### src/rtl/hazard_scheduler_if.sv
// ID-stage / control bundle between ControlPath, DataPath and the hazard unit.
// master drives the decoded ID fields, slave returns stall/flush/forward controls.
interface hazard_scheduler_if #(
    parameter int REG_W = 5
);
    logic             id_valid;
    logic [REG_W-1:0] id_rs1;
    logic [REG_W-1:0] id_rs2;
    logic [REG_W-1:0] id_rd;
    logic             id_reg_write;
    logic             id_is_load;
    logic             ex_branch_taken;
    logic             mem_busy;
    logic             stall_if_id;
    logic             bubble_ex;
    logic             flush_if_id;
    logic             freeze;
    logic [1:0]       fwd_a;
    logic [1:0]       fwd_b;
    logic             we_bypass;
    logic             we_stall;
    logic [REG_W-1:0] curr_rd;

    modport master (
        output id_valid, id_rs1, id_rs2, id_rd, id_reg_write, id_is_load,
        output ex_branch_taken, mem_busy,
        input  stall_if_id, bubble_ex, flush_if_id, freeze,
        input  fwd_a, fwd_b, we_bypass, we_stall, curr_rd
    );

    modport slave (
        input  id_valid, id_rs1, id_rs2, id_rd, id_reg_write, id_is_load,
        input  ex_branch_taken, mem_busy,
        output stall_if_id, bubble_ex, flush_if_id, freeze,
        output fwd_a, fwd_b, we_bypass, we_stall, curr_rd
    );
endinterface

### src/rtl/hazard_scheduler.sv
// Hazard controller for the 5-stage RV32I pipe: tracks in-flight rd in EX/MEM,
// decides stall/bubble/flush/freeze and registers the EX forwarding selects.
module hazard_scheduler #(
    parameter int REG_W        = 5,
    parameter int FLUSH_CYCLES = 2
) (
    input logic                clk,
    input logic                rst,
    hazard_scheduler_if.slave  bus
);
    typedef enum logic [1:0] {RUN, LOAD_STALL, MEM_WAIT, FLUSH} state_t;
    localparam int CW = 3;

    state_t           state_q, state_d;
    logic [CW-1:0]    cnt_q, cnt_d;

    // EX shadow slot
    logic             ex_v_q, ex_rw_q, ex_ld_q;
    logic [REG_W-1:0] ex_rd_q;
    // MEM shadow slot; the WB slot is not tracked since nothing forwards from it
    logic             mem_v_q, mem_rw_q;
    logic [REG_W-1:0] mem_rd_q;

    logic [1:0]       fwd_a_q, fwd_b_q, fwd_a_d, fwd_b_d;
    logic             stall, bubble, flush, frz, load_use;
    logic             ex_a, ex_b, mem_a, mem_b;

    function automatic logic hit(input logic [REG_W-1:0] src,
                                 input logic v, input logic rw,
                                 input logic [REG_W-1:0] rd);
        return v & rw & (rd == src) & (src != '0);
    endfunction

    // Hazard decision and forwarding selects for the instruction in ID
    always_comb begin
        ex_a     = hit(bus.id_rs1, ex_v_q, ex_rw_q, ex_rd_q);
        ex_b     = hit(bus.id_rs2, ex_v_q, ex_rw_q, ex_rd_q);
        mem_a    = hit(bus.id_rs1, mem_v_q, mem_rw_q, mem_rd_q);
        mem_b    = hit(bus.id_rs2, mem_v_q, mem_rw_q, mem_rd_q);
        fwd_a_d  = (ex_a & ~ex_ld_q) ? 2'd1 : (mem_a ? 2'd2 : 2'd0);
        fwd_b_d  = (ex_b & ~ex_ld_q) ? 2'd1 : (mem_b ? 2'd2 : 2'd0);
        load_use = bus.id_valid & ex_ld_q & (ex_a | ex_b)
                 & (state_q != LOAD_STALL);
        stall    = 1'b0;
        bubble   = 1'b0;
        flush    = 1'b0;
        frz      = 1'b0;
        state_d  = state_q;
        cnt_d    = cnt_q;
        if (bus.mem_busy) begin
            frz     = 1'b1;
            state_d = (state_q == FLUSH) ? FLUSH : MEM_WAIT;
        end else if (state_q == FLUSH) begin
            flush   = 1'b1;
            bubble  = 1'b1;
            cnt_d   = cnt_q - CW'(1);
            state_d = (cnt_q == CW'(1)) ? RUN : FLUSH;
        end else if (bus.ex_branch_taken) begin
            flush   = 1'b1;
            bubble  = 1'b1;
            cnt_d   = CW'(FLUSH_CYCLES - 1);
            state_d = (FLUSH_CYCLES == 1) ? RUN : FLUSH;
        end else if (load_use) begin
            stall   = 1'b1;
            bubble  = 1'b1;
            state_d = LOAD_STALL;
        end else begin
            state_d = RUN;
        end
    end

    // State, shadow pipeline shift and registered forwarding selects
    always_ff @(posedge clk) begin
        if (rst) begin
            state_q  <= RUN;
            cnt_q    <= '0;
            ex_v_q   <= 1'b0;
            ex_rw_q  <= 1'b0;
            ex_ld_q  <= 1'b0;
            ex_rd_q  <= '0;
            mem_v_q  <= 1'b0;
            mem_rw_q <= 1'b0;
            mem_rd_q <= '0;
            fwd_a_q  <= 2'd0;
            fwd_b_q  <= 2'd0;
        end else begin
            state_q <= state_d;
            cnt_q   <= cnt_d;
            if (!frz) begin
                mem_v_q  <= ex_v_q;
                mem_rw_q <= ex_rw_q;
                mem_rd_q <= ex_rd_q;
                if (bubble) begin
                    ex_v_q  <= 1'b0;
                    ex_rw_q <= 1'b0;
                    ex_ld_q <= 1'b0;
                    ex_rd_q <= '0;
                    fwd_a_q <= 2'd0;
                    fwd_b_q <= 2'd0;
                end else begin
                    ex_v_q  <= bus.id_valid;
                    ex_rw_q <= bus.id_reg_write;
                    ex_ld_q <= bus.id_is_load;
                    ex_rd_q <= bus.id_rd;
                    fwd_a_q <= fwd_a_d;
                    fwd_b_q <= fwd_b_d;
                end
            end
        end
    end

    assign bus.stall_if_id = stall;
    assign bus.bubble_ex   = bubble;
    assign bus.flush_if_id = flush;
    assign bus.freeze      = frz;
    assign bus.fwd_a       = fwd_a_q;
    assign bus.fwd_b       = fwd_b_q;
    assign bus.we_bypass   = (fwd_a_q != 2'd0) | (fwd_b_q != 2'd0);
    assign bus.we_stall    = stall;
    assign bus.curr_rd     = ex_v_q ? ex_rd_q : '0;
endmodule

### src/flat_wrapper.sv
// flat-port wrapper written by rule: the top's interface ports become plain ports
module hazard_scheduler_flat 
#(
    parameter int REG_W        = 5,
    parameter int FLUSH_CYCLES = 2
)
  (clk, rst, bus_id_valid, bus_id_rs1, bus_id_rs2, bus_id_rd, bus_id_reg_write, bus_id_is_load, bus_ex_branch_taken, bus_mem_busy, bus_stall_if_id, bus_bubble_ex, bus_flush_if_id, bus_freeze, bus_fwd_a, bus_fwd_b, bus_we_bypass, bus_we_stall, bus_curr_rd);
  hazard_scheduler_if #(.REG_W(REG_W)) bus_i ();
  input logic clk;
  input logic rst;
  input wire logic [$bits(bus_i.id_valid)-1:0] bus_id_valid;
  input wire logic [$bits(bus_i.id_rs1)-1:0] bus_id_rs1;
  input wire logic [$bits(bus_i.id_rs2)-1:0] bus_id_rs2;
  input wire logic [$bits(bus_i.id_rd)-1:0] bus_id_rd;
  input wire logic [$bits(bus_i.id_reg_write)-1:0] bus_id_reg_write;
  input wire logic [$bits(bus_i.id_is_load)-1:0] bus_id_is_load;
  input wire logic [$bits(bus_i.ex_branch_taken)-1:0] bus_ex_branch_taken;
  input wire logic [$bits(bus_i.mem_busy)-1:0] bus_mem_busy;
  output wire logic [$bits(bus_i.stall_if_id)-1:0] bus_stall_if_id;
  output wire logic [$bits(bus_i.bubble_ex)-1:0] bus_bubble_ex;
  output wire logic [$bits(bus_i.flush_if_id)-1:0] bus_flush_if_id;
  output wire logic [$bits(bus_i.freeze)-1:0] bus_freeze;
  output wire logic [$bits(bus_i.fwd_a)-1:0] bus_fwd_a;
  output wire logic [$bits(bus_i.fwd_b)-1:0] bus_fwd_b;
  output wire logic [$bits(bus_i.we_bypass)-1:0] bus_we_bypass;
  output wire logic [$bits(bus_i.we_stall)-1:0] bus_we_stall;
  output wire logic [$bits(bus_i.curr_rd)-1:0] bus_curr_rd;
  assign bus_i.id_valid = bus_id_valid;
  assign bus_i.id_rs1 = bus_id_rs1;
  assign bus_i.id_rs2 = bus_id_rs2;
  assign bus_i.id_rd = bus_id_rd;
  assign bus_i.id_reg_write = bus_id_reg_write;
  assign bus_i.id_is_load = bus_id_is_load;
  assign bus_i.ex_branch_taken = bus_ex_branch_taken;
  assign bus_i.mem_busy = bus_mem_busy;
  assign bus_stall_if_id = bus_i.stall_if_id;
  assign bus_bubble_ex = bus_i.bubble_ex;
  assign bus_flush_if_id = bus_i.flush_if_id;
  assign bus_freeze = bus_i.freeze;
  assign bus_fwd_a = bus_i.fwd_a;
  assign bus_fwd_b = bus_i.fwd_b;
  assign bus_we_bypass = bus_i.we_bypass;
  assign bus_we_stall = bus_i.we_stall;
  assign bus_curr_rd = bus_i.curr_rd;
  hazard_scheduler #(.REG_W(REG_W), .FLUSH_CYCLES(FLUSH_CYCLES)) u_core (.clk(clk), .rst(rst), .bus(bus_i));
endmodule
### config.mk
export PLATFORM = asap7
export DESIGN_NAME = hazard_scheduler_flat
export DESIGN_NICKNAME = d
export VERILOG_FILES = /design/src/rtl/hazard_scheduler_if.sv /design/src/rtl/hazard_scheduler.sv /design/src/flat_wrapper.sv
export SDC_FILE = /design/constraint.sdc
export NUM_CORES = 1
export LEC_CHECK = 0
export ABC_AREA = 1
export BUFFER_PORTS_ARGS = -buffer_cell BUFx2_ASAP7_75t_R
export CORE_UTILIZATION = 51
export CORNER = TC
export CTS_CLUSTER_SIZE = 24
export DETAILED_ROUTE_END_ITERATION = 7
export PLACE_DENSITY = 0.78
export SYNTH_ARGS = -nofsm -noshare
export SYNTH_HDL_FRONTEND = slang
export SYNTH_SLANG_ARGS = --single-unit
### constraint.sdc
# times in ps, capacitances in fF
create_clock -name clk -period 270 [get_ports clk]
set_input_delay 27 -clock clk [delete_from_list [all_inputs] [get_ports clk]]
set_output_delay 27 -clock clk [all_outputs]
set_load 0.5 [all_outputs]
==> impl_metrics.yaml, run 1 <==
route:
  vias_per_cell: 6.08
  dr_total_vias: 2001
  drt_wl_total_um: 523
  drt_iter0_markers: 27
  ant_nets: 0
  remaining_drc_errors: 0
  routedWlPerCell_um: 1.59
  drt_first_pass_iters: 2
synth:
  synth_comb_area_leader: "simple AND/OR/NAND/NOR gates"
  yosys_register_bits: 24
  synthFlopType: "DFFHQNx1"
  ys_top_cells_by_count: "NOR2x1, NAND2x1, DFFHQNx1, AOI21x1, INVx1"
  yosys.area_share.simple_pct: 42.0
  synth.most_common_cell: "NOR2x1"
  synth_area_per_cell_um2: 0.119
  synth_area_um2: 27.3
  yosysTopAreaCellShare_pct: 25.6
  post_synth_fa_ha_maj_area_fraction_pct: 0
  synth_cell_types: 26
  synth_xor_area_share_pct: 5.33
  yosys_warnings: 1
  synthTopCellsByArea: "DFFHQNx1, NOR2x1, AOI21x1"
  synth_top_area_cell: "DFFHQNx1"
  async_reset_ff_share_pct: 0
  synth_compound_area_share_pct: 18.1
  synth_nets: 251
  netlist_instances: 229
  synth-seq-area-share_pct: 25.6
worst_setup_path:
  cp_max_fo: 5
  critPathCaptureType: "output pin"
  crit_path_start_kind: "flip-flop"
  timing.rr.end: "u_core.ex_v_q"
  rrSetupSlack_ps: -16
  r2r_start: "u_core.ex_rd_q[1]"
  arrival_ps: 280
  ff2ff_path_depth: 10
  crit_type: "flip-flop to output pin"
  required_ps: 243
  crit_path_start: "u_core.ex_rd_q[1]"
pwr:
  p_total_mw: 0.229
  power_density_nw_per_um2: 6740
  p_leak_nw: 29.9
  ir_worst_vdd_v: 0.00202
clock_tree:
  cts_root_buffer: "BUFx2"
  path_clk_slew_ps: 42
  numCtsBuffers: 3
  clk_latency_ps: 50
  h-tree-depth: 1
  cts_buffer_depth: 2
  cts_tree: "done"
  cts.sinks: 24
sta:
  fin_skew_ps: 5.04
  min_period_over_period_pct: 114
  setup_tns_ps: -218
  grt_setup_unrepaired: "true"
  slew_viol_final: 0
  setup_slack_ps: -37.2
  max_freq_ghz: 3.26
  whs_ps: 6.26
  maxSlewHeadroom_pct: 75.2
  setup_violations: 11
  min_period_ps: 307
  finalHoldViolCount: 0
  tightest_slew_ps: 79.5
global_routing:
  grt_pass1_wl_um: 817
  use_m3_pct: 13.9
  grt.m4_usage_pct: 1.64
  gr-total-overflow: 0
  grt.busiest_layer: "M2"
  grt_pass1_vias: 1844
  use_m2_pct: 16.9
  gr-usage-all-layers_pct: 7.28
  grt_max_degree: 21
cells_and_area:
  area_growth_pct: 24.1
  antenna_cells: 0
  final_cell_area_um2: 33.9
  layout.nets: 301
  drive_gt1_share_pct: 40.1
  fill_cells: 291
job:
  max-cap-violations: 0
placement:
  place_congestion: 0.514
  dpl-instance-area_um2: 31.4
  hpwl_um: 402
  portBuffers: 36
outcome:
  status: "complete, but fails checks"
  violations: "setup timing"
floorplanning:
  dieHeight_um: 9.32
  dieWidth_um: 9.32
  core_area_um2: 51.2
  io_pins: 37
  initial_utilization_pct: 53.4
  rows: 26
  design.die.area_um2: 86.9
hold_path:
  min_from: "rst"
  hold_path_class: "primary input to flip-flop"
  holdPathEnd: "u_core.ex_rd_q[1]"
  hold_depth: 2
[layout make-up]
| class | count | area (µm²) | area share [%] |
|---|---|---|---|
| clock buffers | 3 | 0.219 | 0.645 |
| inverters | 22 | 0.991 | 2.92 |
| multi-input cells | 166 | 18.9 | 55.6 |
| flip-flops and latches | 24 | 7.01 | 20.7 |
| well taps | 52 | 1.52 | 4.47 |
| repair buffers | 62 | 5.32 | 15.7 |
[per-layer routing]
| metal | wire, µm | vias to the layer above | share of wire [%] |
|---|---|---|---|
| M7 | 0 | - | 0 |
| M6 | 0 | 0 | 0 |
| M5 | 21 | 0 | 4.0 |
| M4 | 25 | 23 | 4.8 |
| M3 | 265 | 70 | 51 |
| M2 | 210 | 1098 | 40 |
| M1 | - | 810 | - |
[cell usage in the layout, fill, tap and decap left out, types with 3 or more instances in the layout]
cell type  count
NOR3x1         3
AO21x1        10
NAND3x1        8
AOI22x1        5
INVx1         20
BUFx2         36
AND2x2        15
XOR2x2         5
AOI21x1       23
BUFx6f         3
XNOR2x2        3
NOR2x2         3
BUFx3         24
NAND3x2        7
OA21x2         3
NOR2x1        39
DFFHQNx1      23
NAND2x1       28
OR2x2          4
[sequential cells by signal, indices dropped and copies added (netlist names)]
register          flops
u_core.mem_v_q        1
u_core.bus.fwd_b      2
u_core.ex_rw_q        1
u_core.cnt_q          3
u_core.bus.fwd_a      2
u_core.state_q        2
u_core.ex_rd_q        5
u_core.ex_ld_q        1
u_core.mem_rw_q       1
u_core.ex_v_q         1
u_core.mem_rd_q       5
[worst max-delay path, stage by stage (launching register included)]
cell and delay [ps]:
DFFHQNx2 81, AND2x2 33, NOR3x1 15, NAND2x1 13
NOR2x1 17, OAI21x1 17, BUFx6f 22, NAND2x2 10
BUFx3 20
[power breakdown]
group	leakage, nW	switching (mW)	total [mW]	internal (mW)
registers	5.42	0.00651	0.116	0.110
logic	24.3	0.0372	0.0694	0.0322
clock network	0.205	0.0314	0.0431	0.0117
total	29.9	0.0751	0.229	0.154
[cell families (layout without fill, tap and decap cells)]
group,Yosys count,after routing
XOR/XNOR,9,9
buffers and inverters,39,87
AND/OR/NAND/NOR,113,113
flip-flops,24,24
AO/OA/AOI/OAI,44,44
[worst max path at each step]
stage / slack, ps / end / cells after the start
finish: -37 / bus_bubble_ex / 8
global route: -45 / bus_we_stall / 8
floorplan: -13 / bus_we_stall / 9
CTS: -36 / bus_stall_if_id / 8
detailed placement: 7 / bus_bubble_ex / 8
global placement: 7 / bus_bubble_ex / 8
[repair_timing]
item / in CTS / in global routing
hold buffers: 0 / 0
pin swaps: 13 / 8
resized for setup: 5 / 11
setup buffers: 9 / 3
setup endpoints to repair: 3 / 15
[through the flow]
| stage | setup WS, ps | util (%) | cells |
|---|---|---|---|
| after floorplan | -13.0 | - | 229 |
| after global placement | 7.43 | 61.4 | 314 |
| after detailed placement | 6.77 | 61.4 | 314 |
| after CTS | -35.8 | 63.6 | 326 |
| after global routing | -44.7 | 66.3 | 329 |
| final | -37.2 | 66.3 | 329 |
No activity file was read; power rests on OpenSTA's default activity.
==> inputs of run 2 (changes only) <==
--- a/config.mk
+++ b/config.mk
@@ -11,7 +11,8 @@
 export CORNER = TC
 export CTS_CLUSTER_SIZE = 24
 export DETAILED_ROUTE_END_ITERATION = 7
-export PLACE_DENSITY = 0.78
+export PLACE_DENSITY = 0.75
+export RECOVER_POWER = 25
 export SYNTH_ARGS = -nofsm -noshare
 export SYNTH_HDL_FRONTEND = slang
 export SYNTH_SLANG_ARGS = --single-unit
==> constraint.sdc (replaced) <==
# times in ps, capacitances in fF
create_clock -name clk -period 391 [get_ports clk]
set_input_delay 39.1 -clock clk [delete_from_list [all_inputs] [get_ports clk]]
set_output_delay 39.1 -clock clk [all_outputs]
set_load 0.5 [all_outputs]
==> run 2 against run 1 <==
The run now ends clean. Largest power group unchanged. Combinational power shrank 43%. Clock skew barely moved. Flip-flop and latch count unchanged. Clock power shrank 19%. Cell count fell by 6.7%. First-iteration DRC count is 52% higher. Critical endpoint is now bus_we_stall.
==> impl_metrics.yaml, run 2 (synthesis gave the netlist of run 1 again) <==
worst_setup_path:
  r2r_start: "u_core.ex_rd_q[2]"
  crit_path_start_kind: "flip-flop"
  crit_type: "flip-flop to output pin"
  cp_max_fo: 7
  required_ps: 352
  cp_common_cell: "NOR2x1"
  critPathSlowestCell: "DFFHQNx1"
  rrSetupSlack_ps: 73
  timing.rr.end: "u_core.ex_ld_q"
  critPathCaptureType: "output pin"
  max_stage_delay_ps: 80
  arrival_ps: 326
  crit_chain: "XOR2x2, INVx1, NOR2x1, NAND2x1, NOR2x1, OAI21x1, NOR2x1, BUFx2"
  ff2ff_path_depth: 9
clock_tree:
  postCtsSetupRepairBufs: 0
  cts_hold_buf: 0
  cts_root_buffer: "BUFx2"
  path_clk_slew_ps: 43
  clk_latency_ps: 51
  cts_tree: "done"
  h-tree-depth: 1
  ctsResizeCount: 0
  cts.sinks: 24
  numCtsBuffers: 3
  cts_buffer_depth: 2
sta:
  setup_violations: 0
  tightest_slew_ps: 119
  grt_setup_unrepaired: "false"
  finalHoldViolCount: 0
  max_freq_ghz: 2.74
  min_period_ps: 365
  maxSlewHeadroom_pct: 62.8
  min_period_over_period_pct: 93.3
  fin_skew_ps: 4.99
  setup_tns_ps: 0
  whs_ps: 28.7
  slew_viol_final: 0
hold_path:
  min_from: "bus_id_rd[4]"
  hold_depth: 4
  hold_path_class: "primary input to flip-flop"
  holdPathEnd: "u_core.ex_rd_q[4]"
floorplanning:
  dieWidth_um: 9.32
  dieHeight_um: 9.32
  initial_utilization_pct: 53.4
  io_pins: 37
  core_area_um2: 51.2
  design.die.area_um2: 86.9
  rows: 26
cells_and_area:
  multi_input_area_um2: 17.9
  layout.nets: 278
  drive_gt1_share_pct: 31.8
  final_cell_mix: "NOR2x1, BUFx2, NAND2x1"
  area_growth_pct: 11.9
  fill_cells: 309
  regArea_um2: 7.03
  antenna_cells: 0
  reg_top3: "u_core.ex_rd_q x5, u_core.mem_rd_q x5, u_core.cnt_q x3"
placement:
  place_congestion: 0.530
  hpwl_um: 372
  portBuffers: 36
route:
  remaining_drc_errors: 0
  ant_nets: 0
  drt_first_pass_iters: 2
  vias_per_cell: 5.99
  dr_total_vias: 1838
  drt_iter0_markers: 41
  routedWlPerCell_um: 1.51
  drt_wl_total_um: 465
pwr:
  ir_worst_vdd_v: 0.00145
  p_leak_nw: 24.1
  power_density_nw_per_um2: 5110
job:
  max-cap-violations: 0
global_routing:
  grt_pass1_wl_um: 780
  gr-total-overflow: 0
  grt_max_degree: 23
  grt_pass1_vias: 1803
  gr-usage-all-layers_pct: 6.94
outcome:
  status: "completed"
## run 2: cell count changes in the layout (fill, tap and decap cells not counted), sizes merged
cell  delta
BUF     -22
## run 2: area by class of cell
class	instances	share of cell area [%]
Multi-Input combinational cell	166	58.4
Inverter	22	3.19
Tap cell	52	4.95
Sequential cell	24	23.0
Clock buffer	4	1.10
Timing Repair Buffer	39	9.39
## run 2: report_power, final
group          switching (mW)  internal (mW)  total, mW
clock                  0.0225         0.0126     0.0351
sequential            0.00581         0.0758     0.0816
combinational          0.0215         0.0182     0.0397
## run 2: worst max path at each step
stage	slack (ps)	cells past startpoint	startpoint	end
after floorplan	91	8	u_core.ex_rd_q[3]	bus_we_stall
after global placement	72	9	u_core.ex_v_q	u_core.ex_rd_q[3]
after detailed placement	65	9	u_core.ex_v_q	u_core.ex_rd_q[3]
after CTS	8	8	u_core.ex_v_q	bus_we_stall
after global routing	7	8	u_core.ex_rd_q[2]	bus_stall_if_id
final	26	8	u_core.ex_rd_q[2]	bus_we_stall
## run 2: per-stage QoR
stage	util, %	total power [mW]	cells	area [µm²]	setup slack (ps)
2_1_floorplan	-	0.117	229	27.3	91.1
3_3_place_gp	59.1	0.124	303	30.3	72.2
3_5_place_dp	59.1	0.125	303	30.3	64.9
4_1_cts	59.8	0.157	307	30.6	8.12
5_1_grt	59.8	0.161	307	30.6	7.40
6_report	59.8	0.156	307	30.6	26.2
## run 2: worst max-delay path: cells and delay by family, from the launching register on
family / cells / cell delay (ps)
flops: 1 / 80
simple gates: 4 / 68
compound gates: 1 / 48
buf+inv: 2 / 36
xor+xnor: 1 / 41
## run 2: layer usage
layer	wire length, µm	part of all wire (%)	vias up	track usage, %
M1	-	-	773	-
M2	193	42	968	15.6
M3	218	47	77	13.4
M4	34	7.3	20	2.02
M5	18	3.9	0	2.89
M6	0	0	0	0
M7	0	0	-	0
